--- src/rtl/command_executor_pkg.sv ---
// command_executor_pkg: shared command/parameter types and executor state encoding
package command_executor_pkg;
   localparam logic [7:0] BLANK_CHAR = 8'h20;
   typedef enum logic [3:0] {INPUT, CUU, CUD, CUF, CUB, CUP, IND, NEL, RI} CommandsType;
   typedef struct packed {
      logic [7:0] Pchar;
      logic [7:0] Pn1;
      logic [7:0] Pn2;
   } Param_t;
   typedef enum logic [1:0] {INIT, IDLE, CLEAR} ExecState;
endpackage

--- src/rtl/command_executor_row_mapper.sv ---
// row_mapper: logical (top_row, y, x) to physical text-RAM cell address
module row_mapper #(
   parameter int COLS = 80,
   parameter int ROWS = 25,
   localparam int XW = $clog2(COLS),
   localparam int YW = $clog2(ROWS),
   localparam int AW = $clog2(COLS*ROWS)
) (
   input  logic [YW-1:0] top_row,
   input  logic [YW-1:0] y,
   input  logic [XW-1:0] x,
   output logic [AW-1:0] addr
);
   logic [YW:0] sum, phys;
   always_comb begin
      sum = {1'b0, top_row} + {1'b0, y};
      phys = (sum >= (YW+1)'(ROWS)) ? sum - (YW+1)'(ROWS) : sum;
      addr = AW'(phys) * AW'(COLS) + AW'(x);
   end
endmodule

--- src/rtl/command_executor.sv ---
// command_executor: executes parsed terminal commands against the text RAM, owning cursor and scroll origin
module command_executor
   import command_executor_pkg::*;
#(
   parameter int COLS = 80,
   parameter int ROWS = 25,
   parameter logic [7:0] BLANK = BLANK_CHAR,
   localparam int XW = $clog2(COLS),
   localparam int YW = $clog2(ROWS),
   localparam int AW = $clog2(COLS*ROWS)
) (
   input  logic          clk,
   input  logic          rst,
   input  logic          commandReady,
   input  CommandsType   commandType,
   input  Param_t        param,
   output logic          ram_we,
   output logic [AW-1:0] ram_addr,
   output logic [7:0]    ram_wdata,
   output logic [XW-1:0] cursor_x,
   output logic [YW-1:0] cursor_y,
   output logic [YW-1:0] top_row,
   output logic          busy,
   output logic          overflow
);
   ExecState state;
   logic pend_v, go, store, lf, rev, up, down;
   CommandsType pend_cmd, cmd;
   Param_t pend_par, par;
   logic [AW-1:0] cnt, cur_addr, clr_addr;
   logic [YW-1:0] clr_row, top_inc, top_dec;
   int n, row, col, nx, ny;

   row_mapper #(.COLS(COLS), .ROWS(ROWS)) u_cur (.top_row(top_row), .y(cursor_y), .x(cursor_x), .addr(cur_addr));
   row_mapper #(.COLS(COLS), .ROWS(ROWS)) u_clr (.top_row(clr_row), .y('0), .x(cnt[XW-1:0]), .addr(clr_addr));

   // The pending slot always wins over the live input once we are back in IDLE
   always_comb begin
      cmd = pend_v ? pend_cmd : commandType;
      par = pend_v ? pend_par : param;
      go = (state == IDLE) && (pend_v || commandReady);
      n = (par.Pn1 == 8'd0) ? 1 : int'(par.Pn1);
      row = (par.Pn1 == 8'd0) ? 1 : (int'(par.Pn1) > ROWS) ? ROWS : int'(par.Pn1);
      col = (par.Pn2 == 8'd0) ? 1 : (int'(par.Pn2) > COLS) ? COLS : int'(par.Pn2);
      nx = int'(cursor_x);
      ny = int'(cursor_y);
      store = 1'b0;
      lf = 1'b0;
      rev = 1'b0;
      case (cmd)
         INPUT:
            if (par.Pchar >= 8'h20 && par.Pchar <= 8'h7E) begin
               store = 1'b1;
               lf = (nx == COLS-1);
               nx = lf ? 0 : nx + 1;
            end else if (par.Pchar == 8'h0D) nx = 0;
            else if (par.Pchar == 8'h0A) lf = 1'b1;
            else if (par.Pchar == 8'h08) nx = (nx > 0) ? nx - 1 : 0;
         CUU: ny = (ny > n) ? ny - n : 0;
         CUD: ny = (ny + n > ROWS-1) ? ROWS-1 : ny + n;
         CUF: nx = (nx + n > COLS-1) ? COLS-1 : nx + n;
         CUB: nx = (nx > n) ? nx - n : 0;
         CUP: begin
            ny = row - 1;
            nx = col - 1;
         end
         IND: lf = 1'b1;
         NEL: begin
            lf = 1'b1;
            nx = 0;
         end
         RI: rev = 1'b1;
         default: ;
      endcase
      up = lf && (ny == ROWS-1);
      down = rev && (ny == 0);
      ny = (lf && !up) ? ny + 1 : (rev && !down) ? ny - 1 : ny;
      top_inc = (top_row == YW'(ROWS-1)) ? '0 : top_row + 1'b1;
      top_dec = (top_row == '0) ? YW'(ROWS-1) : top_row - 1'b1;
   end

   always_ff @(posedge clk)
      if (rst) begin
         state <= INIT;
         cursor_x <= '0;
         cursor_y <= '0;
         top_row <= '0;
         clr_row <= '0;
         cnt <= '0;
         ram_we <= 1'b0;
         ram_addr <= '0;
         ram_wdata <= BLANK;
         busy <= 1'b1;
         overflow <= 1'b0;
         pend_v <= 1'b0;
         pend_cmd <= INPUT;
         pend_par <= '0;
      end else begin
         ram_we <= 1'b0;
         if (state != IDLE) begin
            if (commandReady && pend_v) overflow <= 1'b1;
            else if (commandReady) begin
               pend_v <= 1'b1;
               pend_cmd <= commandType;
               pend_par <= param;
            end
         end else if (pend_v) begin
            pend_v <= commandReady;
            pend_cmd <= commandType;
            pend_par <= param;
         end
         case (state)
            INIT: begin
               ram_we <= 1'b1;
               ram_addr <= cnt;
               ram_wdata <= BLANK;
               cnt <= (cnt == AW'(COLS*ROWS-1)) ? '0 : cnt + 1'b1;
               state <= (cnt == AW'(COLS*ROWS-1)) ? IDLE : INIT;
            end
            CLEAR: begin
               ram_we <= 1'b1;
               ram_addr <= clr_addr;
               ram_wdata <= BLANK;
               cnt <= (cnt == AW'(COLS-1)) ? '0 : cnt + 1'b1;
               state <= (cnt == AW'(COLS-1)) ? IDLE : CLEAR;
            end
            default: begin
               busy <= 1'b0;
               if (go) begin
                  cursor_x <= XW'(nx);
                  cursor_y <= YW'(ny);
                  if (store) begin
                     ram_we <= 1'b1;
                     ram_addr <= cur_addr;
                     ram_wdata <= par.Pchar;
                  end
                  // Scroll up clears the old top row, which becomes the new bottom line
                  if (up || down) begin
                     top_row <= up ? top_inc : top_dec;
                     clr_row <= up ? top_row : top_dec;
                     state <= CLEAR;
                     busy <= 1'b1;
                  end
               end
            end
         endcase
      end
endmodule

--- config.mk ---
export PLATFORM = asap7
export DESIGN_NAME = command_executor
export DESIGN_NICKNAME = d
export VERILOG_FILES = /design/src/rtl/command_executor_pkg.sv /design/src/rtl/command_executor_row_mapper.sv /design/src/rtl/command_executor.sv
export SDC_FILE = /design/constraint.sdc
export NUM_CORES = 1
export LEC_CHECK = 0
export BUFFER_PORTS_ARGS = -buffer_cell BUFx3_ASAP7_75t_R
export CAP_MARGIN = 20
export CORE_ASPECT_RATIO = 1.2
export CORE_UTILIZATION = 55
export CORNER = TC
export DETAILED_ROUTE_END_ITERATION = 10
export GPL_TIMING_DRIVEN = 0
export HOLD_SLACK_MARGIN = 8.0
export PLACE_DENSITY_LB_ADDON = 0.05
export SYNTH_ARGS = -nofsm -noshare
export SYNTH_HDL_FRONTEND = slang
export SYNTH_SLANG_ARGS = --single-unit
--- constraint.sdc ---
# times in ps, capacitances in fF
create_clock -name clk -period 720 [get_ports clk]
set_input_delay 36 -clock clk [delete_from_list [all_inputs] [get_ports clk]]
set_output_delay 36 -clock clk [all_outputs]
set_load 1 [all_outputs]
--- asap7_excerpts/config.mk ---
# Some lines of asap7/config.mk
# The design's config.mk overrides what is set with ?=.
export DONT_USE_CELLS          = *x1p*_ASAP7* *xp*_ASAP7*
export DONT_USE_CELLS          += SDF* ICG*
export PLACE_DENSITY ?= 0.60
export MIN_ROUTING_LAYER       ?= M2
export MIN_CLK_ROUTING_LAYER   ?= M4
export MAX_ROUTING_LAYER       ?= M7
--- asap7_excerpts/tech.lef ---
# Some lines of asap7/lef/asap7_tech_1x_201209.lef
LAYER M1
  TYPE ROUTING ;
  DIRECTION VERTICAL ;
  PITCH 0.036 ;
  WIDTH 0.018 ;
END M1
LAYER M2
  TYPE ROUTING ;
  DIRECTION HORIZONTAL ;
  WIDTH 0.018 ;
  PITCH 0.045 0.036 ;
END M2
LAYER M3
  TYPE ROUTING ;
  DIRECTION VERTICAL ;
  PITCH 0.036 ;
  WIDTH 0.018 ;
END M3
LAYER M4
  TYPE ROUTING ;
  DIRECTION HORIZONTAL ;
  PITCH 0.048 ;
  WIDTH 0.024 ;
END M4
LAYER M5
  TYPE ROUTING ;
  DIRECTION VERTICAL ;
  PITCH 0.048 ;
  WIDTH 0.024 ;
END M5
LAYER M6
  TYPE ROUTING ;
  DIRECTION HORIZONTAL ;
  PITCH 0.064 ;
  WIDTH 0.032 ;
END M6
LAYER M7
  TYPE ROUTING ;
  DIRECTION VERTICAL ;
  PITCH 0.064 ;
  WIDTH 0.032 ;
  TYPE ROUTING ;
  DIRECTION VERTICAL ;
END M7
# Some lines of asap7/lef/asap7sc7p5t_28_R_1x_220121a.lef
SITE asap7sc7p5t
  CLASS CORE ;
  SIZE 0.054 BY 0.270 ;
END asap7sc7p5t
--- asap7_excerpts/setRC.tcl ---
# Some lines of asap7/setRC.tcl
# kohm/um and fF/um, for estimates until the routed wires are extracted.
set_layer_rc -layer M2 -resistance 4.62311E-02 -capacitance 1.84542E-01
set_layer_rc -layer M3 -resistance 3.63251E-02 -capacitance 1.53955E-01
set_layer_rc -layer M4 -resistance 2.03083E-02 -capacitance 1.89434E-01
set_layer_rc -layer M5 -resistance 1.93005E-02 -capacitance 1.71593E-01
set_layer_rc -layer M6 -resistance 1.18619E-02 -capacitance 1.76146E-01
set_layer_rc -layer M7 -resistance 1.25311E-02 -capacitance 1.47030E-01
set_wire_rc -signal -resistance 3.23151E-02 -capacitance 1.73323E-01
set_wire_rc -clock -resistance 5.13971E-02 -capacitance 1.44549E-01
--- asap7_excerpts/cells.lib ---
/* An excerpt, not the whole library; the values are those that the flow read. Cells: for some kinds
   of gate, the type with the most instances after synthesis (run 1). Some cells of the worst setup
   path after synthesis (run 1) are included. Some of that path's arcs have their delay table, with
   only the index points near the path's slews and loads. All files have the units and conditions of
   the first. Other cells, attributes and tables are omitted. */
/* asap7/lib/NLDM/asap7sc7p5t_AO_RVT_TT_nldm_211120.lib.gz */
library (asap7sc7p5t_AO_RVT_TT_nldm_211120) {
  delay_model : table_lookup;
  capacitive_load_unit (1,ff);
  leakage_power_unit : "1pW";
  time_unit : "1ps";
  voltage_unit : "1V";
  nom_temperature : 25;
  nom_voltage : 0.7;
  operating_conditions (PVT_0P7V_25C) {
    process : 1;
    temperature : 25;
    voltage : 0.7;
  }
  lu_table_template (delay_template_7x7_x1) {
    variable_1 : input_net_transition;
    variable_2 : total_output_net_capacitance;
  }
  cell (AO21x1_ASAP7_75t_R) {
    area : 0.08748;
    leakage_power () {
      value : 121.333;
    }
    pin (Y) {
      direction : output;
      function : "(A1 * A2) + (B)";
      timing () {
        related_pin : "A1";
        timing_sense : positive_unate;
        timing_type : combinational;
        cell_fall (delay_template_7x7_x1) {
          index_1 ("5, 10, 20");
          index_2 ("0.72, 1.44, 2.88");
          values ( \
            "19.7031, 22.7409, 27.9998", \
            "21.1685, 24.2102, 29.479", \
            "24.4273, 27.4572, 32.7291" \
          );
        }
      }
    }
    pin (A1) {
      direction : input;
      capacitance : 0.556025;
    }
    pin (A2) {
      direction : input;
      capacitance : 0.57002;
    }
    pin (B) {
      direction : input;
      capacitance : 0.570737;
    }
  }
}
/* asap7/lib/NLDM/asap7sc7p5t_INVBUF_RVT_TT_nldm_220122.lib.gz */
library (asap7sc7p5t_INVBUF_RVT_TT_nldm_211120) {
  lu_table_template (delay_template_7x7_x1) {
    variable_1 : input_net_transition;
    variable_2 : total_output_net_capacitance;
  }
  cell (INVx1_ASAP7_75t_R) {
    area : 0.04374;
    leakage_power () {
      value : 51.1588;
    }
    pin (Y) {
      direction : output;
      function : "!A";
      timing () {
        related_pin : "A";
        timing_sense : negative_unate;
        timing_type : combinational;
        cell_rise (delay_template_7x7_x1) {
          index_1 ("10, 20");
          index_2 ("0.72, 1.44");
          values ( \
            "8.69936, 11.6159", \
            "11.5932, 15.2686" \
          );
        }
      }
    }
    pin (A) {
      direction : input;
      capacitance : 0.619928;
    }
  }
}
/* asap7/lib/NLDM/asap7sc7p5t_OA_RVT_TT_nldm_211120.lib.gz */
library (asap7sc7p5t_OA_RVT_TT_nldm_211120) {
  cell (OA211x2_ASAP7_75t_R) {
    area : 0.11664;
    leakage_power () {
      value : 158.446;
    }
    pin (Y) {
      direction : output;
      function : "(A1 * B * C) + (A2 * B * C)";
    }
    pin (A1) {
      direction : input;
      capacitance : 0.488092;
    }
    pin (A2) {
      direction : input;
      capacitance : 0.516908;
    }
    pin (B) {
      direction : input;
      capacitance : 0.393812;
    }
    pin (C) {
      direction : input;
      capacitance : 0.404454;
    }
  }
}
/* asap7/lib/NLDM/asap7sc7p5t_SEQ_RVT_TT_nldm_220123.lib */
library (asap7sc7p5t_SEQ_RVT_TT_nldm_220123) {
  cell (DFFHQNx1_ASAP7_75t_R) {
    area : 0.2916;
    leakage_power () {
      value : 229.737;
    }
    pin (QN) {
      direction : output;
      function : "IQN";
    }
    pin (CLK) {
      direction : input;
      capacitance : 0.474736;
    }
    pin (D) {
      direction : input;
      capacitance : 0.558822;
    }
    ff (IQN,IQNN) {
      clocked_on : "CLK";
      next_state : "!D";
    }
  }
}
/* asap7/lib/NLDM/asap7sc7p5t_SIMPLE_RVT_TT_nldm_211120.lib.gz */
library (asap7sc7p5t_SIMPLE_RVT_TT_nldm_211120) {
  lu_table_template (delay_template_7x7_x1) {
    variable_1 : input_net_transition;
    variable_2 : total_output_net_capacitance;
  }
  cell (NAND2x1_ASAP7_75t_R) {
    area : 0.08748;
    leakage_power () {
      value : 91.2355;
    }
    pin (Y) {
      direction : output;
      function : "(!A) + (!B)";
    }
    pin (A) {
      direction : input;
      capacitance : 0.990183;
    }
    pin (B) {
      direction : input;
      capacitance : 0.990331;
    }
  }
  cell (NOR2x1_ASAP7_75t_R) {
    area : 0.08748;
    pin (Y) {
      direction : output;
      function : "(!A * !B)";
      timing () {
        related_pin : "B";
        timing_sense : negative_unate;
        timing_type : combinational;
        cell_rise (delay_template_7x7_x1) {
          index_1 ("10, 20, 40");
          index_2 ("1.44, 2.88, 5.76");
          values ( \
            "12.7294, 18.3724, 29.6078", \
            "15.8252, 21.623, 32.8967", \
            "20.4139, 27.8606, 39.4473" \
          );
        }
      }
    }
    pin (A) {
      direction : input;
      capacitance : 1.00136;
    }
    pin (B) {
      direction : input;
      capacitance : 1.01718;
    }
  }
  cell (OR2x2_ASAP7_75t_R) {
    area : 0.08748;
    pin (Y) {
      direction : output;
      function : "(A) + (B)";
      timing () {
        related_pin : "B";
        timing_sense : positive_unate;
        timing_type : combinational;
        cell_fall (delay_template_7x7_x1) {
          index_1 ("20, 40, 80");
          index_2 ("1.44, 2.88");
          values ( \
            "27.3217, 30.7461", \
            "33.2661, 36.7419", \
            "41.655, 45.286" \
          );
        }
      }
    }
    pin (A) {
      direction : input;
      capacitance : 0.506717;
    }
    pin (B) {
      direction : input;
      capacitance : 0.520764;
    }
  }
}
## The excerpt's cells in the synthesized netlist (run 1)

Cells by type:

| cell | number | area of all instances (µm²) |
|---|---|---|
| NAND2x1 | 101 | 8.835 |
| INVx1 | 98 | 4.287 |
| DFFHQNx1 | 86 | 25.078 |
| AO21x1 | 85 | 7.436 |
| OA211x2 | 66 | 7.698 |
| NOR2x1 | 42 | 3.674 |
| OR2x2 | 28 | 2.449 |
| types not in the excerpt (38) | 477 | 55.637 |
| all cells | 983 | 115.095 |

## Worst setup path after synthesis (run 1), arc by arc

Ideal clock, no wire load.

| start of the path | value |
|---|---|
| kind | register to register |
| clock arrival at the launching flip-flop | 0.0 ps |

Arc by arc:

| cell | pins | edges | input slew (ps) | fanout | load capacitance (fF) | arc delay (ps) | arrival at the output (ps) |
|---|---|---|---|---|---|---|---|
| DFFHQNx1 | CLK->QN | rise->rise | 0.0 | 5 | 4.16 | 63.9 | 63.9 |
| INVx1 | A->Y | rise->fall | 47.7 | 5 | 5.78 | 37.4 | 101.3 |
| FAx1 | A->CON | fall->rise | 46.7 | 1 | 0.62 | 29.5 | 130.8 |
| INVx1 | A->Y | rise->fall | 38.0 | 1 | 1.49 | 17.6 | 148.5 |
| FAx1 | CI->CON | fall->rise | 19.2 | 1 | 0.62 | 22.0 | 170.5 |
| INVx1 | A->Y | rise->fall | 37.2 | 1 | 1.49 | 17.4 | 187.9 |
| FAx1 | CI->SN | fall->rise | 19.0 | 4 | 2.67 | 73.3 | 261.2 |
| BUFx2 | A->Y | rise->rise | 87.2 | 10 | 6.29 | 46.6 | 307.8 |
| NOR2x1 | A->Y | rise->fall | 32.9 | 3 | 1.73 | 21.1 | 329.0 |
| AO21x1 | A2->Y | fall->fall | 22.2 | 1 | 0.53 | 23.1 | 352.1 |
| BUFx2 | A->Y | fall->fall | 9.0 | 8 | 5.82 | 28.2 | 380.3 |
| OR2x2 | B->Y | fall->fall | 23.8 | 3 | 1.74 | 29.2 | 409.5 |
| AO21x1 | A2->Y | fall->fall | 12.4 | 1 | 0.55 | 20.3 | 429.8 |
| AO21x1 | A1->Y | fall->fall | 9.2 | 1 | 0.40 | 19.6 | 449.4 |
| OA211x2 | C->Y | fall->fall | 8.1 | 1 | 1.49 | 38.2 | 487.5 |
| FAx1 | CI->CON | fall->rise | 15.8 | 2 | 1.96 | 31.8 | 519.3 |
| NAND2x1 | A->Y | rise->fall | 55.4 | 2 | 1.85 | 19.6 | 538.9 |
| NOR2x1 | B->Y | fall->rise | 20.9 | 2 | 1.47 | 16.1 | 555.0 |
| AND2x2 | B->Y | rise->rise | 19.9 | 1 | 0.97 | 22.9 | 577.9 |
| XNOR2x2 | A->Y | rise->fall | 10.9 | 1 | 0.44 | 33.2 | 611.1 |
| AO221x1 | A2->Y | fall->fall | 8.6 | 1 | 0.62 | 29.9 | 641.0 |
| INVx1 | A->Y | fall->rise | 11.6 | 1 | 0.56 | 8.5 | 649.5 |

| end of the path | value |
|---|---|
| data arrival time | 649.5 ps |
| data required time | 701.8 ps |
| path slack | 52.4 ps |

==> results of run 1 <==
## power breakdown
part / leakage (nW) / internal (W) / switching (W)
combinational: 104 / 0.0000453 / 0.0000516
clock: 2.25 / 0.0000308 / 0.0000635
sequential: 19.1 / 0.000146 / 0.00000468
## kinds of logic (layout without fill, tap and decap cells)
kind of cell               Yosys count  in the layout  synth area share
xor gates and xnor gates            48             48            0.0669
and+or+nand+nor                    347            347             0.278
adders and majority gates           33             33            0.0503
AOI/OAI and AO/OA                  311            311             0.310
buffers and inverters              158            281            0.0766
DFF                                 86             86             0.218
## layout make-up
| class | count | share of cell area |
|---|---|---|
| repair buffers | 107 | 0.0683 |
| inverters | 100 | 0.0344 |
| clock inverters | 7 | 0.00979 |
| well taps | 116 | 0.0261 |
| plain buffers | 58 | 0.0340 |
| clock buffers | 9 | 0.00709 |
| flip-flops and latches | 86 | 0.194 |
| multi-input cells | 739 | 0.627 |
## final timing paths
check,from,end,slack (ps),cells past startpoint
worst max-delay path,pend_v$_SDFFE_PP0P_,cursor_x[2]$_SDFFE_PP0P_,37,21
worst min-delay path,rst,cursor_x[4]$_SDFFE_PP0P_,11,3
worst max register to register,pend_v$_SDFFE_PP0P_,cursor_x[2]$_SDFFE_PP0P_,37,21
worst min register to register,ram_wdata[6]$_SDFFE_PP0P_,ram_wdata[6]$_SDFFE_PP0P_,58,1
## cells in the final DEF, fill, tap and decap left out, types with 2 or more instances in the layout
master / netlist / layout
OA222x2: 3 / 3
DFFHQNx1: 86 / 85
MAJx2: 13 / 13
AO21x1: 85 / 85
AND4x1: 14 / 14
INVx8: 0 / 2
OR2x2: 28 / 28
AO221x1: 10 / 10
XNOR2x2: 42 / 42
OR3x1: 47 / 47
OR5x1: 4 / 4
BUFx3: 5 / 79
NOR2x1: 42 / 42
NAND2x1: 101 / 101
AND3x1: 33 / 33
NAND3x1: 10 / 10
XOR2x2: 6 / 6
BUFx4: 0 / 9
INVx1: 98 / 97
AO211x2: 3 / 3
BUFx2: 52 / 85
OA31x2: 2 / 2
AOI211x1: 9 / 9
OA21x2: 45 / 45
OA22x2: 6 / 6
OA211x2: 66 / 66
AOI21x1: 26 / 26
OR4x1: 18 / 18
AO22x1: 6 / 6
OAI22x1: 3 / 3
INVx5: 0 / 3
AND5x1: 3 / 3
FAx1: 20 / 20
OAI21x1: 30 / 30
AOI22x1: 3 / 3
AND2x2: 45 / 45
AO32x1: 5 / 5
AOI221x1: 4 / 4
## timing repair
action	CTS	global route
gates resized for setup	0	4
pin swaps	0	1
gates cloned	0	0
setup buffers	1	2
setup endpoints to repair	1	1
hold buffers	29	6
endpoints found under the hold margin	32	6
## worst reg2reg max path, stage delays in order, from the launching register on
cell      delay, ps
DFFHQNx1         75
INVx4            20
BUFx6f           26
NAND2x1          26
AO22x2           40
OA31x2           49
NOR2x1           24
FAx1             24
INVx1            18
FAx1             23
INVx1            19
FAx1             23
INVx1            21
FAx1             42
FAx1             57
INVx1            18
AND3x1           20
AO21x1           30
AO21x1           25
OA211x2          37
OA211x2          39
AOI211x1         16
## Yosys cell counts, drive strengths merged, types with 3 or more instances
master    n
AND2     45
AND3     33
AND4     14
AND5      4
AO21     86
AO211     3
AO22      7
AO221    10
AO32      5
AOI21    26
AOI211    9
AOI22     3
AOI221    4
BUF      58
DFFHQN   86
FA       20
INV     100
MAJ      13
NAND2   102
NAND3    10
NOR2     42
OA21     45
OA211    66
OA22      6
OA222     3
OAI21    30
OAI22     3
OR2      28
OR3      47
OR4      18
OR5       4
XNOR2    42
XOR2      6
## layer usage
metal	global-route usage	up-vias	share of wire
M7	0	-	0
M6	0	0	0
M5	0.0234	0	0.023
M4	0.0233	64	0.076
M3	0.261	494	0.53
M2	0.254	5061	0.37
M1	-	3647	-
## registers in the layout, indices dropped and copies added, names as in the netlist
register and cells:
overflow 1, clr_row 5, cnt 11, pend_v 1, state 2, ram_wdata 8
pend_par 24, ram_addr 11, cursor_y 5, top_row 5, ram_we 1, cursor_x 7
pend_cmd 4, busy 1
## stage by stage
stage          worst slack, ps  std cells  hold WS [ps]   util
6_report                  36.9       1222          11.3  0.628
5_1_grt                   2.06       1222          8.55  0.628
4_1_cts                   2.59       1214          8.42  0.625
3_5_place_dp              2.17       1168          58.3  0.603
3_3_place_gp              4.12       1168          58.3  0.603
2_1_floorplan             52.4        983          51.3      -
==> metrics.txt, run 1 <==
# TYPE chip_impl_metric gauge
chip_impl_info{name="result_of_the_run",value="finished, final reports clean"} 1
chip_impl_metric{name="numCtsBuffers",unit=""} 9
chip_impl_metric{name="via_per_inst",unit=""} 7.58
chip_impl_metric{name="final_cycle_share",unit=""} 0.949
chip_impl_info{name="crit_path_start_kind",value="flip-flop"} 1
chip_impl_metric{name="finClkSkew",unit="ps"} 7.92
chip_impl_info{name="cts_tree",value="done"} 1
chip_impl_info{name="critPathMostFrequentCell",value="FAx1"} 1
chip_impl_metric{name="critical_path.max_fanout",unit=""} 10
chip_impl_info{name="crit_family",value="compound AO/OA/AOI/OAI gates"} 1
chip_impl_metric{name="dr.pass1.iters",unit=""} 4
chip_impl_metric{name="initial_utilization",unit=""} 0.558
chip_impl_metric{name="insertion_delay",unit="ps"} 73
chip_impl_metric{name="synth-seq-cells",unit=""} 86
chip_impl_metric{name="power-per-cell-area",unit="nW/um2"} 2640
chip_impl_metric{name="wl_m3",unit="um"} 1390
chip_impl_metric{name="syn_area_per_cell",unit="um2"} 0.117
chip_impl_metric{name="netlist_instances",unit=""} 983
chip_impl_metric{name="routedLengthm2",unit="um"} 951
chip_impl_metric{name="grt_start_max_net_pins",unit=""} 19
chip_impl_metric{name="leakage",unit="nW"} 126
chip_impl_metric{name="placed_cell_area",unit="um2"} 125
chip_impl_metric{name="fin_area",unit="um2"} 130
chip_impl_metric{name="drt-total-wl",unit="um"} 2600
chip_impl_metric{name="cts.sinks",unit=""} 86
chip_impl_metric{name="gp_congestion",unit=""} 0.599
chip_impl_metric{name="post_route_cells_drive_above_1_share",unit=""} 0.408
chip_impl_info{name="ys_dominant_reg_cell",value="DFFHQNx1"} 1
chip_impl_metric{name="rows",unit=""} 58
chip_impl_metric{name="port-buffer-count",unit=""} 69
chip_impl_metric{name="footprint_of_the_multi_input_gates",unit="um2"} 81.2
chip_impl_metric{name="critPathBufInv",unit=""} 6
chip_impl_info{name="critical_path_class",value="flip-flop to flip-flop"} 1
chip_impl_metric{name="placed_wire_length_estimate",unit="um"} 2030
chip_impl_metric{name="fmax",unit="MHz"} 1460
chip_impl_metric{name="gr-total-overflow",unit=""} 0
chip_impl_info{name="clock-root-buffer",value="BUFx4"} 1
chip_impl_metric{name="route.detailed.drc",unit=""} 0
chip_impl_metric{name="hold_violations",unit=""} 0
chip_impl_metric{name="tightestPinTransition",unit="ps"} 118
chip_impl_metric{name="avgRoutedWirePerCell",unit="um"} 2.13
chip_impl_metric{name="timing.setup.tns",unit="ps"} 0
chip_impl_metric{name="dr.first_iter.drc_count",unit=""} 216
chip_impl_metric{name="synthArstFlopShare",unit=""} 0
chip_impl_info{name="timing.critical_path.cells",value="INVx4, BUFx6f, NAND2x1, AO22x2, OA31x2, NOR2x1, FAx1, INVx1, FAx1, INVx1, FAx1, INVx1, FAx1, FAx1, INVx1, AND3x1, AO21x1, AO21x1, OA211x2, OA211x2, AOI211x1"} 1
chip_impl_metric{name="final_nets",unit=""} 1152
chip_impl_metric{name="synth-seq-area-share",unit=""} 0.218
chip_impl_metric{name="grt_first_pass_wirelength",unit="um"} 4110
chip_impl_metric{name="die_h",unit="um"} 17.8
chip_impl_metric{name="total_power",unit="W"} 0.000342
chip_impl_metric{name="insertedDiodeCount",unit=""} 0
chip_impl_metric{name="yosysUniqueCellTypes",unit=""} 45
chip_impl_metric{name="yosysTopAreaCellShare",unit=""} 0.218
chip_impl_metric{name="total_via_count_after_detailed_routing",unit=""} 9266
chip_impl_metric{name="cp_data_arrival_time",unit="ps"} 738
chip_impl_metric{name="fp.dieArea",unit="um2"} 271
chip_impl_metric{name="clockBufferDepth",unit=""} 2
chip_impl_metric{name="final.min_clock_period",unit="ps"} 683
chip_impl_metric{name="htree_num_levels",unit=""} 3
chip_impl_metric{name="relative_area_change_from_synthesis_to_final_layout",unit="%"} 12.6
chip_impl_metric{name="die_w",unit="um"} 15.2
chip_impl_info{name="synthTopCellsByArea",value="DFFHQNx1 22%, NAND2x1 7.7%, OA211x2 6.7%, AO21x1 6.5%, XNOR2x2 5.9%"} 1
chip_impl_metric{name="final_max_slew_viol_count",unit=""} 0
chip_impl_metric{name="post_synth_instance_area",unit="um2"} 115
chip_impl_metric{name="fillers",unit=""} 1277
chip_impl_info{name="rsz0062_at_grt",value="no"} 1
chip_impl_metric{name="setup_violations",unit=""} 0
chip_impl_metric{name="timing.max_slew.rel_slack",unit=""} 0.630
chip_impl_info{name="synth_area_leader_cell",value="DFFHQNx1"} 1
chip_impl_metric{name="floorplan.core_area",unit="um2"} 206
chip_impl_info{name="worst_hold_path_type",value="input port to flip-flop"} 1
chip_impl_metric{name="groute.usage.overall",unit=""} 0.117
chip_impl_metric{name="power.ir.vdd_worst",unit="mV"} 1.04
chip_impl_metric{name="crit_path_max_incr_delay",unit="ps"} 75
chip_impl_metric{name="area_used_by_sequential_logic_in_the_layout",unit="um2"} 25.1
chip_impl_info{name="timing.critical_path.to_type",value="flip-flop"} 1
chip_impl_metric{name="yosysWarnings",unit=""} 1
chip_impl_metric{name="maxCapViolCount",unit=""} 0
chip_impl_metric{name="num_io_pins",unit=""} 70
chip_impl_metric{name="path_clk_slew",unit="ps"} 33
chip_impl_metric{name="m4_routed_wl",unit="um"} 198
chip_impl_metric{name="ant_nets",unit=""} 0
chip_impl_metric{name="syn_nets",unit=""} 1034
chip_impl_info{name="crit_path_top_delay_cell",value="DFFHQNx1"} 1
chip_impl_metric{name="first_global_vias",unit=""} 8395
chip_impl_metric{name="required_worst_endpoint",unit="ps"} 775
No activity file was read; power rests on OpenSTA's default activity.
==> inputs of run 2 (changes only) <==
--- a/config.mk
+++ b/config.mk
@@ -5,6 +5,7 @@
 export SDC_FILE = /design/constraint.sdc
 export NUM_CORES = 1
 export LEC_CHECK = 0
+export ABC_AREA = 1
 export BUFFER_PORTS_ARGS = -buffer_cell BUFx3_ASAP7_75t_R
 export CAP_MARGIN = 20
 export CORE_ASPECT_RATIO = 1.2
==> metrics.txt, run 2 <==
# TYPE chip_impl_metric gauge
chip_impl_info{name="result_of_the_run",value="finished, final reports clean"} 1
chip_impl_info{name="crit_path_start",value="cursor_y[1]$_SDFFE_PP0P_"} 1
chip_impl_metric{name="via_per_inst",unit=""} 6.84
chip_impl_metric{name="yosysTopAreaCellShare",unit=""} 0.221
chip_impl_metric{name="grt_start_max_net_pins",unit=""} 17
chip_impl_metric{name="maxCapViolCount",unit=""} 0
chip_impl_info{name="ys_dominant_reg_cell",value="DFFHQNx1"} 1
chip_impl_metric{name="rrSetupSlack",unit="ps"} 36
chip_impl_metric{name="critical_path.max_fanout",unit=""} 5
chip_impl_metric{name="die_h",unit="um"} 17.7
chip_impl_metric{name="hold_violations",unit=""} 0
chip_impl_metric{name="total_power",unit="W"} 0.000471
chip_impl_metric{name="synth-seq-cells",unit=""} 86
chip_impl_metric{name="total_via_count_after_detailed_routing",unit=""} 8550
chip_impl_metric{name="fin_area",unit="um2"} 128
chip_impl_metric{name="fin_hold_ws",unit="ps"} 12.4
chip_impl_metric{name="final_cycle_share",unit=""} 0.949
chip_impl_metric{name="syn_area_per_cell",unit="um2"} 0.112
chip_impl_metric{name="timing.max_slew.rel_slack",unit=""} 0.679
chip_impl_info{name="final_common_cell",value="INVx1"} 1
chip_impl_metric{name="rows",unit=""} 57
chip_impl_metric{name="ant_nets",unit=""} 0
chip_impl_metric{name="layout.core_utilization",unit=""} 0.637
chip_impl_metric{name="insertedDiodeCount",unit=""} 0
chip_impl_metric{name="cp_data_arrival_time",unit="ps"} 738
chip_impl_metric{name="htree_num_levels",unit=""} 3
chip_impl_metric{name="placed_wire_length_estimate",unit="um"} 1910
chip_impl_metric{name="dr.first_iter.drc_count",unit=""} 103
chip_impl_metric{name="final_max_slew_viol_count",unit=""} 0
chip_impl_metric{name="fmax",unit="MHz"} 1460
chip_impl_metric{name="first_global_vias",unit=""} 7961
chip_impl_metric{name="grt_first_pass_wirelength",unit="um"} 3810
chip_impl_metric{name="port-buffer-count",unit=""} 69
chip_impl_metric{name="gr-total-overflow",unit=""} 0
chip_impl_info{name="r2r_start",value="cursor_y[1]$_SDFFE_PP0P_"} 1
chip_impl_metric{name="clockBufferDepth",unit=""} 2
chip_impl_metric{name="final.min_clock_period",unit="ps"} 684
chip_impl_info{name="crit-reg2reg-capture",value="ram_addr[9]$_SDFFE_PP0P_"} 1
chip_impl_metric{name="final_nets",unit=""} 1182
chip_impl_metric{name="finClkSkew",unit="ps"} 6.30
chip_impl_info{name="crit_path_start_kind",value="flip-flop"} 1
chip_impl_metric{name="dr.pass1.iters",unit=""} 4
chip_impl_metric{name="path_clk_slew",unit="ps"} 31
chip_impl_info{name="critPathMostFrequentCell",value="FAx1"} 1
chip_impl_metric{name="postCtsResizedCells",unit=""} 0
chip_impl_info{name="rsz0062_at_grt",value="no"} 1
chip_impl_metric{name="avgRoutedWirePerCell",unit="um"} 1.88
chip_impl_metric{name="worst-r2r-cell-count",unit=""} 20
chip_impl_metric{name="netlist_instances",unit=""} 1015
chip_impl_metric{name="synth-seq-area-share",unit=""} 0.221
chip_impl_info{name="endpoint",value="ram_addr[9]$_SDFFE_PP0P_"} 1
chip_impl_metric{name="yosysUniqueCellTypes",unit=""} 39
chip_impl_metric{name="fin_cells",unit=""} 1250
chip_impl_metric{name="gp_congestion",unit=""} 0.603
chip_impl_info{name="timing.critical_path.to_type",value="flip-flop"} 1
chip_impl_metric{name="placed_cell_area",unit="um2"} 123
chip_impl_info{name="largest-register",value="pend_par"} 1
chip_impl_metric{name="crit_path_max_incr_delay",unit="ps"} 82
chip_impl_metric{name="critPathBufInv",unit=""} 3
chip_impl_info{name="crit_family",value="simple AND/OR/NAND/NOR gates"} 1
chip_impl_metric{name="numCtsBuffers",unit=""} 9
chip_impl_metric{name="power.ir.vdd_worst",unit="mV"} 1.64
chip_impl_metric{name="relative_area_change_from_synthesis_to_final_layout",unit="%"} 13.0
chip_impl_metric{name="tightestPinTransition",unit="ps"} 103
chip_impl_info{name="crit_path_top_delay_cell",value="DFFHQNx1"} 1
chip_impl_info{name="synth_area_leader_cell",value="DFFHQNx1"} 1
chip_impl_metric{name="synthArstFlopShare",unit=""} 0
chip_impl_info{name="final_cell_mix",value="151 x INVx1, 128 x NAND2x1, 118 x NOR2x1"} 1
chip_impl_metric{name="required_worst_endpoint",unit="ps"} 775
chip_impl_info{name="worst_hold_path_type",value="input port to flip-flop"} 1
chip_impl_metric{name="place.detailed.instances",unit=""} 1198
chip_impl_metric{name="floorplan.core_area",unit="um2"} 201
chip_impl_metric{name="groute.usage.overall",unit=""} 0.108
chip_impl_info{name="clock-root-buffer",value="BUFx4"} 1
chip_impl_metric{name="die_w",unit="um"} 15.1
chip_impl_info{name="synth_most_common_cell",value="INVx1"} 1
chip_impl_metric{name="flip_flop_count_of_the_largest_register_after_layout",unit=""} 24
chip_impl_metric{name="setup_violations",unit=""} 0
chip_impl_metric{name="initial_utilization",unit=""} 0.564
chip_impl_metric{name="insertion_delay",unit="ps"} 69
chip_impl_metric{name="cp_num_cells",unit=""} 20
chip_impl_info{name="synthTopCellsByArea",value="DFFHQNx1 22%, NAND2x1 9.9%, NOR2x1 9.1%, INVx1 5.8%, OAI21x1 5.7%"} 1
chip_impl_info{name="synthTopCellsByCount",value="151 x INVx1, 128 x NAND2x1, 118 x NOR2x1, 86 x DFFHQNx1, 62 x OA21x2"} 1
chip_impl_metric{name="fp.dieArea",unit="um2"} 268
chip_impl_metric{name="yosysWarnings",unit=""} 1
chip_impl_metric{name="cts.sinks",unit=""} 86
chip_impl_metric{name="power-per-cell-area",unit="nW/um2"} 3670
chip_impl_metric{name="drt-total-wl",unit="um"} 2350
chip_impl_metric{name="post_synth_instance_area",unit="um2"} 113
chip_impl_metric{name="post_route_cells_drive_above_1_share",unit=""} 0.324
chip_impl_metric{name="leakage",unit="nW"} 119
chip_impl_info{name="critical_path_class",value="flip-flop to flip-flop"} 1
chip_impl_metric{name="num_io_pins",unit=""} 70
chip_impl_metric{name="route.detailed.drc",unit=""} 0
chip_impl_info{name="cts_tree",value="done"} 1
chip_impl_info{name="timing.critical_path.cells",value="INVx1, FAx1, INVx1, FAx1, INVx1, FAx1, FAx1, AO21x1, AND2x2, NAND2x1, NAND2x1, XOR2x2, NAND2x1, OA21x2, FAx1, NAND2x1, NOR2x1, AND2x2, OR3x1, AOI21x1"} 1
chip_impl_info{name="largest_registers",value="pend_par (24), cnt (11), ram_addr (11)"} 1
chip_impl_metric{name="syn_nets",unit=""} 1066
-- run 2: changes by cell type after synthesis, sizes merged, moves of 29 or more --
cell	change
OR3	-31
XOR2	+30
INV	+54
NAND2	+29
NOR2	+79
XNOR2	-36
-- run 2: worst reg2reg max path, stage by stage, from the launching register on --
cell      delay, ps
DFFHQNx1         82
INVx1            47
FAx1             33
INVx1            18
FAx1             25
INVx1            19
FAx1             30
FAx1             73
AO21x1           41
AND2x2           30
NAND2x1          14
NAND2x1          29
XOR2x2           35
NAND2x1          14
OA21x2           26
FAx1             25
NAND2x1          33
NOR2x1           27
AND2x2           28
OR3x1            29
AOI21x1          12
-- run 2: layout make-up --
class	instances	area, um2
clock buffers	12	2.00
inverters	154	6.79
flip-flops and latches	86	25.1
fillers	1223	73.0
repair buffers	105	8.75
well taps	114	3.32
multi-input cells	739	78.5
plain buffers	36	3.03
clock inverters	4	0.656
-- run 2: per-stage QoR --
stage	setup TNS [ps]	setup slack (ps)
2_1_floorplan	0	48.2
3_3_place_gp	-267	-22.7
3_5_place_dp	-282	-23.7
4_1_cts	0	22.7
5_1_grt	0	2.27
6_report	0	36.4
-- run 2: logic make-up (layout without fill, tap and decap cells) --
| family | after synthesis | count (layout) | synth area share |
|---|---|---|---|
| AOI/OAI and AO/OA | 283 | 283 | 0.277 |
| adders and majority gates | 20 | 20 | 0.0360 |
| DFF | 86 | 86 | 0.221 |
| buffers and inverters | 190 | 311 | 0.0866 |
| and+or+nand+nor | 394 | 394 | 0.320 |
| xor gates and xnor gates | 42 | 42 | 0.0594 |
-- run 2: how the worst min path moves through the flow --
stage / end / cells after the start / from / slack (ps)
after floorplan: pend_v$_SDFFE_PP0P_ / 1 / commandReady / 55
after global placement: ram_wdata[7]$_SDFFE_PP0P_ / 2 / ram_wdata[7]$_SDFFE_PP0P_ / 61
after CTS: pend_par[18]$_SDFFE_PP0P_ / 3 / param[18] / 11
final: pend_par[21]$_SDFFE_PP0P_ / 3 / param[21] / 12
after global routing: pend_par[21]$_SDFFE_PP0P_ / 3 / param[21] / 8
after detailed placement: ram_wdata[7]$_SDFFE_PP0P_ / 2 / ram_wdata[7]$_SDFFE_PP0P_ / 61
-- run 2: routing by layer --
layer	global-route usage	wire, um
M7	0	0
M6	0	0
M5	0.0255	52
M4	0.0166	142
M3	0.237	1250
M2	0.242	902
-- run 2: what timing repair did --
action | CTS | global route
pin swaps | 1 | 2
setup endpoints to repair | 18 | 13
setup buffers | 3 | 3
gates cloned | 0 | 0
hold endpoints to repair | 31 | 0
hold buffers | 30 | 0
-- run 2: power breakdown --
group	switching, W	internal [W]
clock network	0.0000580	0.0000599
registers	0.00000841	0.000155
logic	0.000110	0.0000790
==> inputs of run 3 (changes only) <==
--- a/config.mk
+++ b/config.mk
@@ -12,7 +12,6 @@
 export CORE_UTILIZATION = 55
 export CORNER = TC
 export DETAILED_ROUTE_END_ITERATION = 10
-export GPL_TIMING_DRIVEN = 0
 export HOLD_SLACK_MARGIN = 8.0
 export PLACE_DENSITY_LB_ADDON = 0.05
 export SYNTH_ARGS = -nofsm -noshare
==> metrics.txt, run 3 (synthesized netlist as in run 2, its figures left out) <==
# TYPE chip_impl_metric gauge
chip_impl_metric{name="gr-total-overflow",unit=""} 0
chip_impl_info{name="result_of_the_run",value="finished, final reports clean"} 1
chip_impl_metric{name="layout.core_utilization",unit=""} 0.629
chip_impl_metric{name="placed_wire_length_estimate",unit="um"} 1830
chip_impl_metric{name="cp_data_arrival_time",unit="ps"} 739
chip_impl_metric{name="setup_ws",unit="ps"} 45.0
chip_impl_metric{name="route.detailed.drc",unit=""} 0
chip_impl_metric{name="finClkSkew",unit="ps"} 6.59
chip_impl_metric{name="final_max_slew_viol_count",unit=""} 0
chip_impl_metric{name="cts.sinks",unit=""} 86
chip_impl_info{name="final_cell_mix",value="151 x INVx1, 128 x NAND2x1, 118 x NOR2x1"} 1
chip_impl_metric{name="die_w",unit="um"} 15.1
chip_impl_info{name="worst_hold_path_type",value="input port to flip-flop"} 1
chip_impl_metric{name="setup_violations",unit=""} 0
chip_impl_metric{name="power.ir.vdd_worst",unit="mV"} 1.56
chip_impl_metric{name="drt-total-wl",unit="um"} 2310
chip_impl_metric{name="num_io_pins",unit=""} 70
chip_impl_metric{name="rrSetupSlack",unit="ps"} 45
chip_impl_metric{name="path_clk_slew",unit="ps"} 33
chip_impl_metric{name="tightestPinTransition",unit="ps"} 138
chip_impl_metric{name="die_h",unit="um"} 17.7
chip_impl_metric{name="relative_area_change_from_synthesis_to_final_layout",unit="%"} 11.5
chip_impl_metric{name="insertedDiodeCount",unit=""} 0
chip_impl_metric{name="fin_area",unit="um2"} 126
chip_impl_metric{name="port-buffer-count",unit=""} 69
chip_impl_metric{name="groute.usage.overall",unit=""} 0.107
chip_impl_info{name="final_common_cell",value="INVx1"} 1
chip_impl_info{name="critical_path_class",value="flip-flop to flip-flop"} 1
chip_impl_metric{name="postCtsResizedCells",unit=""} 0
chip_impl_metric{name="post_route_cells_drive_above_1_share",unit=""} 0.314
chip_impl_metric{name="final_nets",unit=""} 1164
chip_impl_metric{name="leakage",unit="nW"} 116
chip_impl_metric{name="grt_first_pass_wirelength",unit="um"} 3750
chip_impl_metric{name="hold_violations",unit=""} 0
chip_impl_metric{name="flip_flop_count_of_the_largest_register_after_layout",unit=""} 24
chip_impl_metric{name="dr.pass1.iters",unit=""} 4
chip_impl_metric{name="htree_num_levels",unit=""} 3
chip_impl_info{name="largest_registers",value="pend_par (24), cnt (11), ram_addr (11)"} 1
chip_impl_metric{name="final_cycle_share",unit=""} 0.937
chip_impl_metric{name="via_per_inst",unit=""} 6.91
chip_impl_info{name="rsz0062_at_grt",value="no"} 1
chip_impl_metric{name="m4_routed_wl",unit="um"} 159
chip_impl_metric{name="first_global_vias",unit=""} 7924
chip_impl_metric{name="routedLengthm2",unit="um"} 893
chip_impl_metric{name="numCtsBuffers",unit=""} 9
chip_impl_metric{name="ant_nets",unit=""} 0
chip_impl_metric{name="final.min_clock_period",unit="ps"} 675
chip_impl_metric{name="maxCapViolCount",unit=""} 0
chip_impl_metric{name="gp_congestion",unit=""} 0.610
chip_impl_metric{name="fmax",unit="MHz"} 1480
chip_impl_metric{name="avgRoutedWirePerCell",unit="um"} 1.87
chip_impl_metric{name="initial_utilization",unit=""} 0.564
chip_impl_metric{name="dpl_worst_slack",unit="ps"} 52.1
chip_impl_metric{name="clockBufferDepth",unit=""} 2
chip_impl_info{name="crit_path_start_kind",value="flip-flop"} 1
chip_impl_metric{name="critical_path.max_fanout",unit=""} 23
chip_impl_metric{name="insertion_delay",unit="ps"} 69
chip_impl_info{name="largest-register",value="pend_par"} 1
chip_impl_metric{name="rows",unit=""} 57
chip_impl_metric{name="placed_cell_area",unit="um2"} 121
chip_impl_metric{name="required_worst_endpoint",unit="ps"} 784
chip_impl_metric{name="total_via_count_after_detailed_routing",unit=""} 8509
chip_impl_metric{name="dr.first_iter.drc_count",unit=""} 219
chip_impl_metric{name="timing.setup.tns",unit="ps"} 0
chip_impl_info{name="clock-root-buffer",value="BUFx4"} 1
chip_impl_metric{name="grt_start_max_net_pins",unit=""} 35
chip_impl_info{name="timing.critical_path.to_type",value="flip-flop"} 1
chip_impl_metric{name="wl_m3",unit="um"} 1200
chip_impl_metric{name="timing.max_slew.rel_slack",unit=""} 0.568
chip_impl_metric{name="floorplan.core_area",unit="um2"} 201
chip_impl_metric{name="fp.dieArea",unit="um2"} 268
chip_impl_metric{name="power-per-cell-area",unit="nW/um2"} 3630
chip_impl_info{name="cts_tree",value="done"} 1
==> run 3: changes by cell type in the layout (fill, tap and decap cells not counted), sizes merged <==
| cell | before | now |
|---|---|---|
| INV | 157 | 158 |
| BUF | 153 | 134 |
==> run 3: area by class of cell <==
cell class	instances	area [um2]
Multi-Input combinational cell	739	78.5
Fill cell	1201	74.6
Sequential cell	86	25.1
Timing Repair Buffer	123	10.4
Inverter	154	6.79
Tap cell	114	3.32
Clock buffer	11	1.56
Clock inverter	5	0.846
==> run 3: layer usage <==
layer,share of wire,GRT usage
M7,0,0
M6,0,0
M5,0.024,0.0261
M4,0.069,0.0182
M3,0.52,0.227
M2,0.39,0.243
==> run 3: power by group <==
| group | internal, W | switching, W | total, W |
|---|---|---|---|
| combinational | 0.0000771 | 0.000108 | 0.000185 |
| clock | 0.0000479 | 0.0000616 | 0.000109 |
| sequential | 0.000155 | 0.00000947 | 0.000165 |
| total | 0.000280 | 0.000179 | 0.000459 |
==> run 3: path summary, 6_finish.rpt <==
kind,start,endpoint,depth (start not counted)
worst min-delay path,param[7],pend_par[7]$_SDFFE_PP0P_,3
worst max register to register,pend_v$_SDFFE_PP0P_,cursor_x[0]$_SDFFE_PP0P_,19
worst min register to register,ram_wdata[7]$_SDFFE_PP0P_,ram_wdata[7]$_SDFFE_PP0P_,2
worst max-delay path,pend_v$_SDFFE_PP0P_,cursor_x[0]$_SDFFE_PP0P_,19
==> run 3: what timing repair did <==
action / in CTS / in global routing
hold buffers: 29 / 11
hold endpoints to repair: 30 / 11
setup buffers: 0 / 0
==> run 3: through the flow <==
step	instances	total power, W	hold slack (ps)
floorplan	1015	0.000327	55.1
global placement	1175	0.000351	60.5
detailed placement	1176	0.000352	60.7
CTS	1221	0.000459	9.18
global route	1232	0.000474	8.02
finish	1232	0.000459	12.6
==> run 3: worst max-delay path, cell delays in order, from the launching register on <==
cell      delay [ps]
DFFHQNx2          88
BUFx6f            43
OAI21x1           53
NOR3x1            28
AOI21x1           38
NOR2x1            24
FAx1              25
INVx1             19
FAx1              23
INVx1             19
FAx1              23
INVx1             19
FAx1              36
FAx1              74
NOR2x1            18
OA21x2            30
INVx1             10
OA21x2            23
OR4x1             36
OA211x2           36
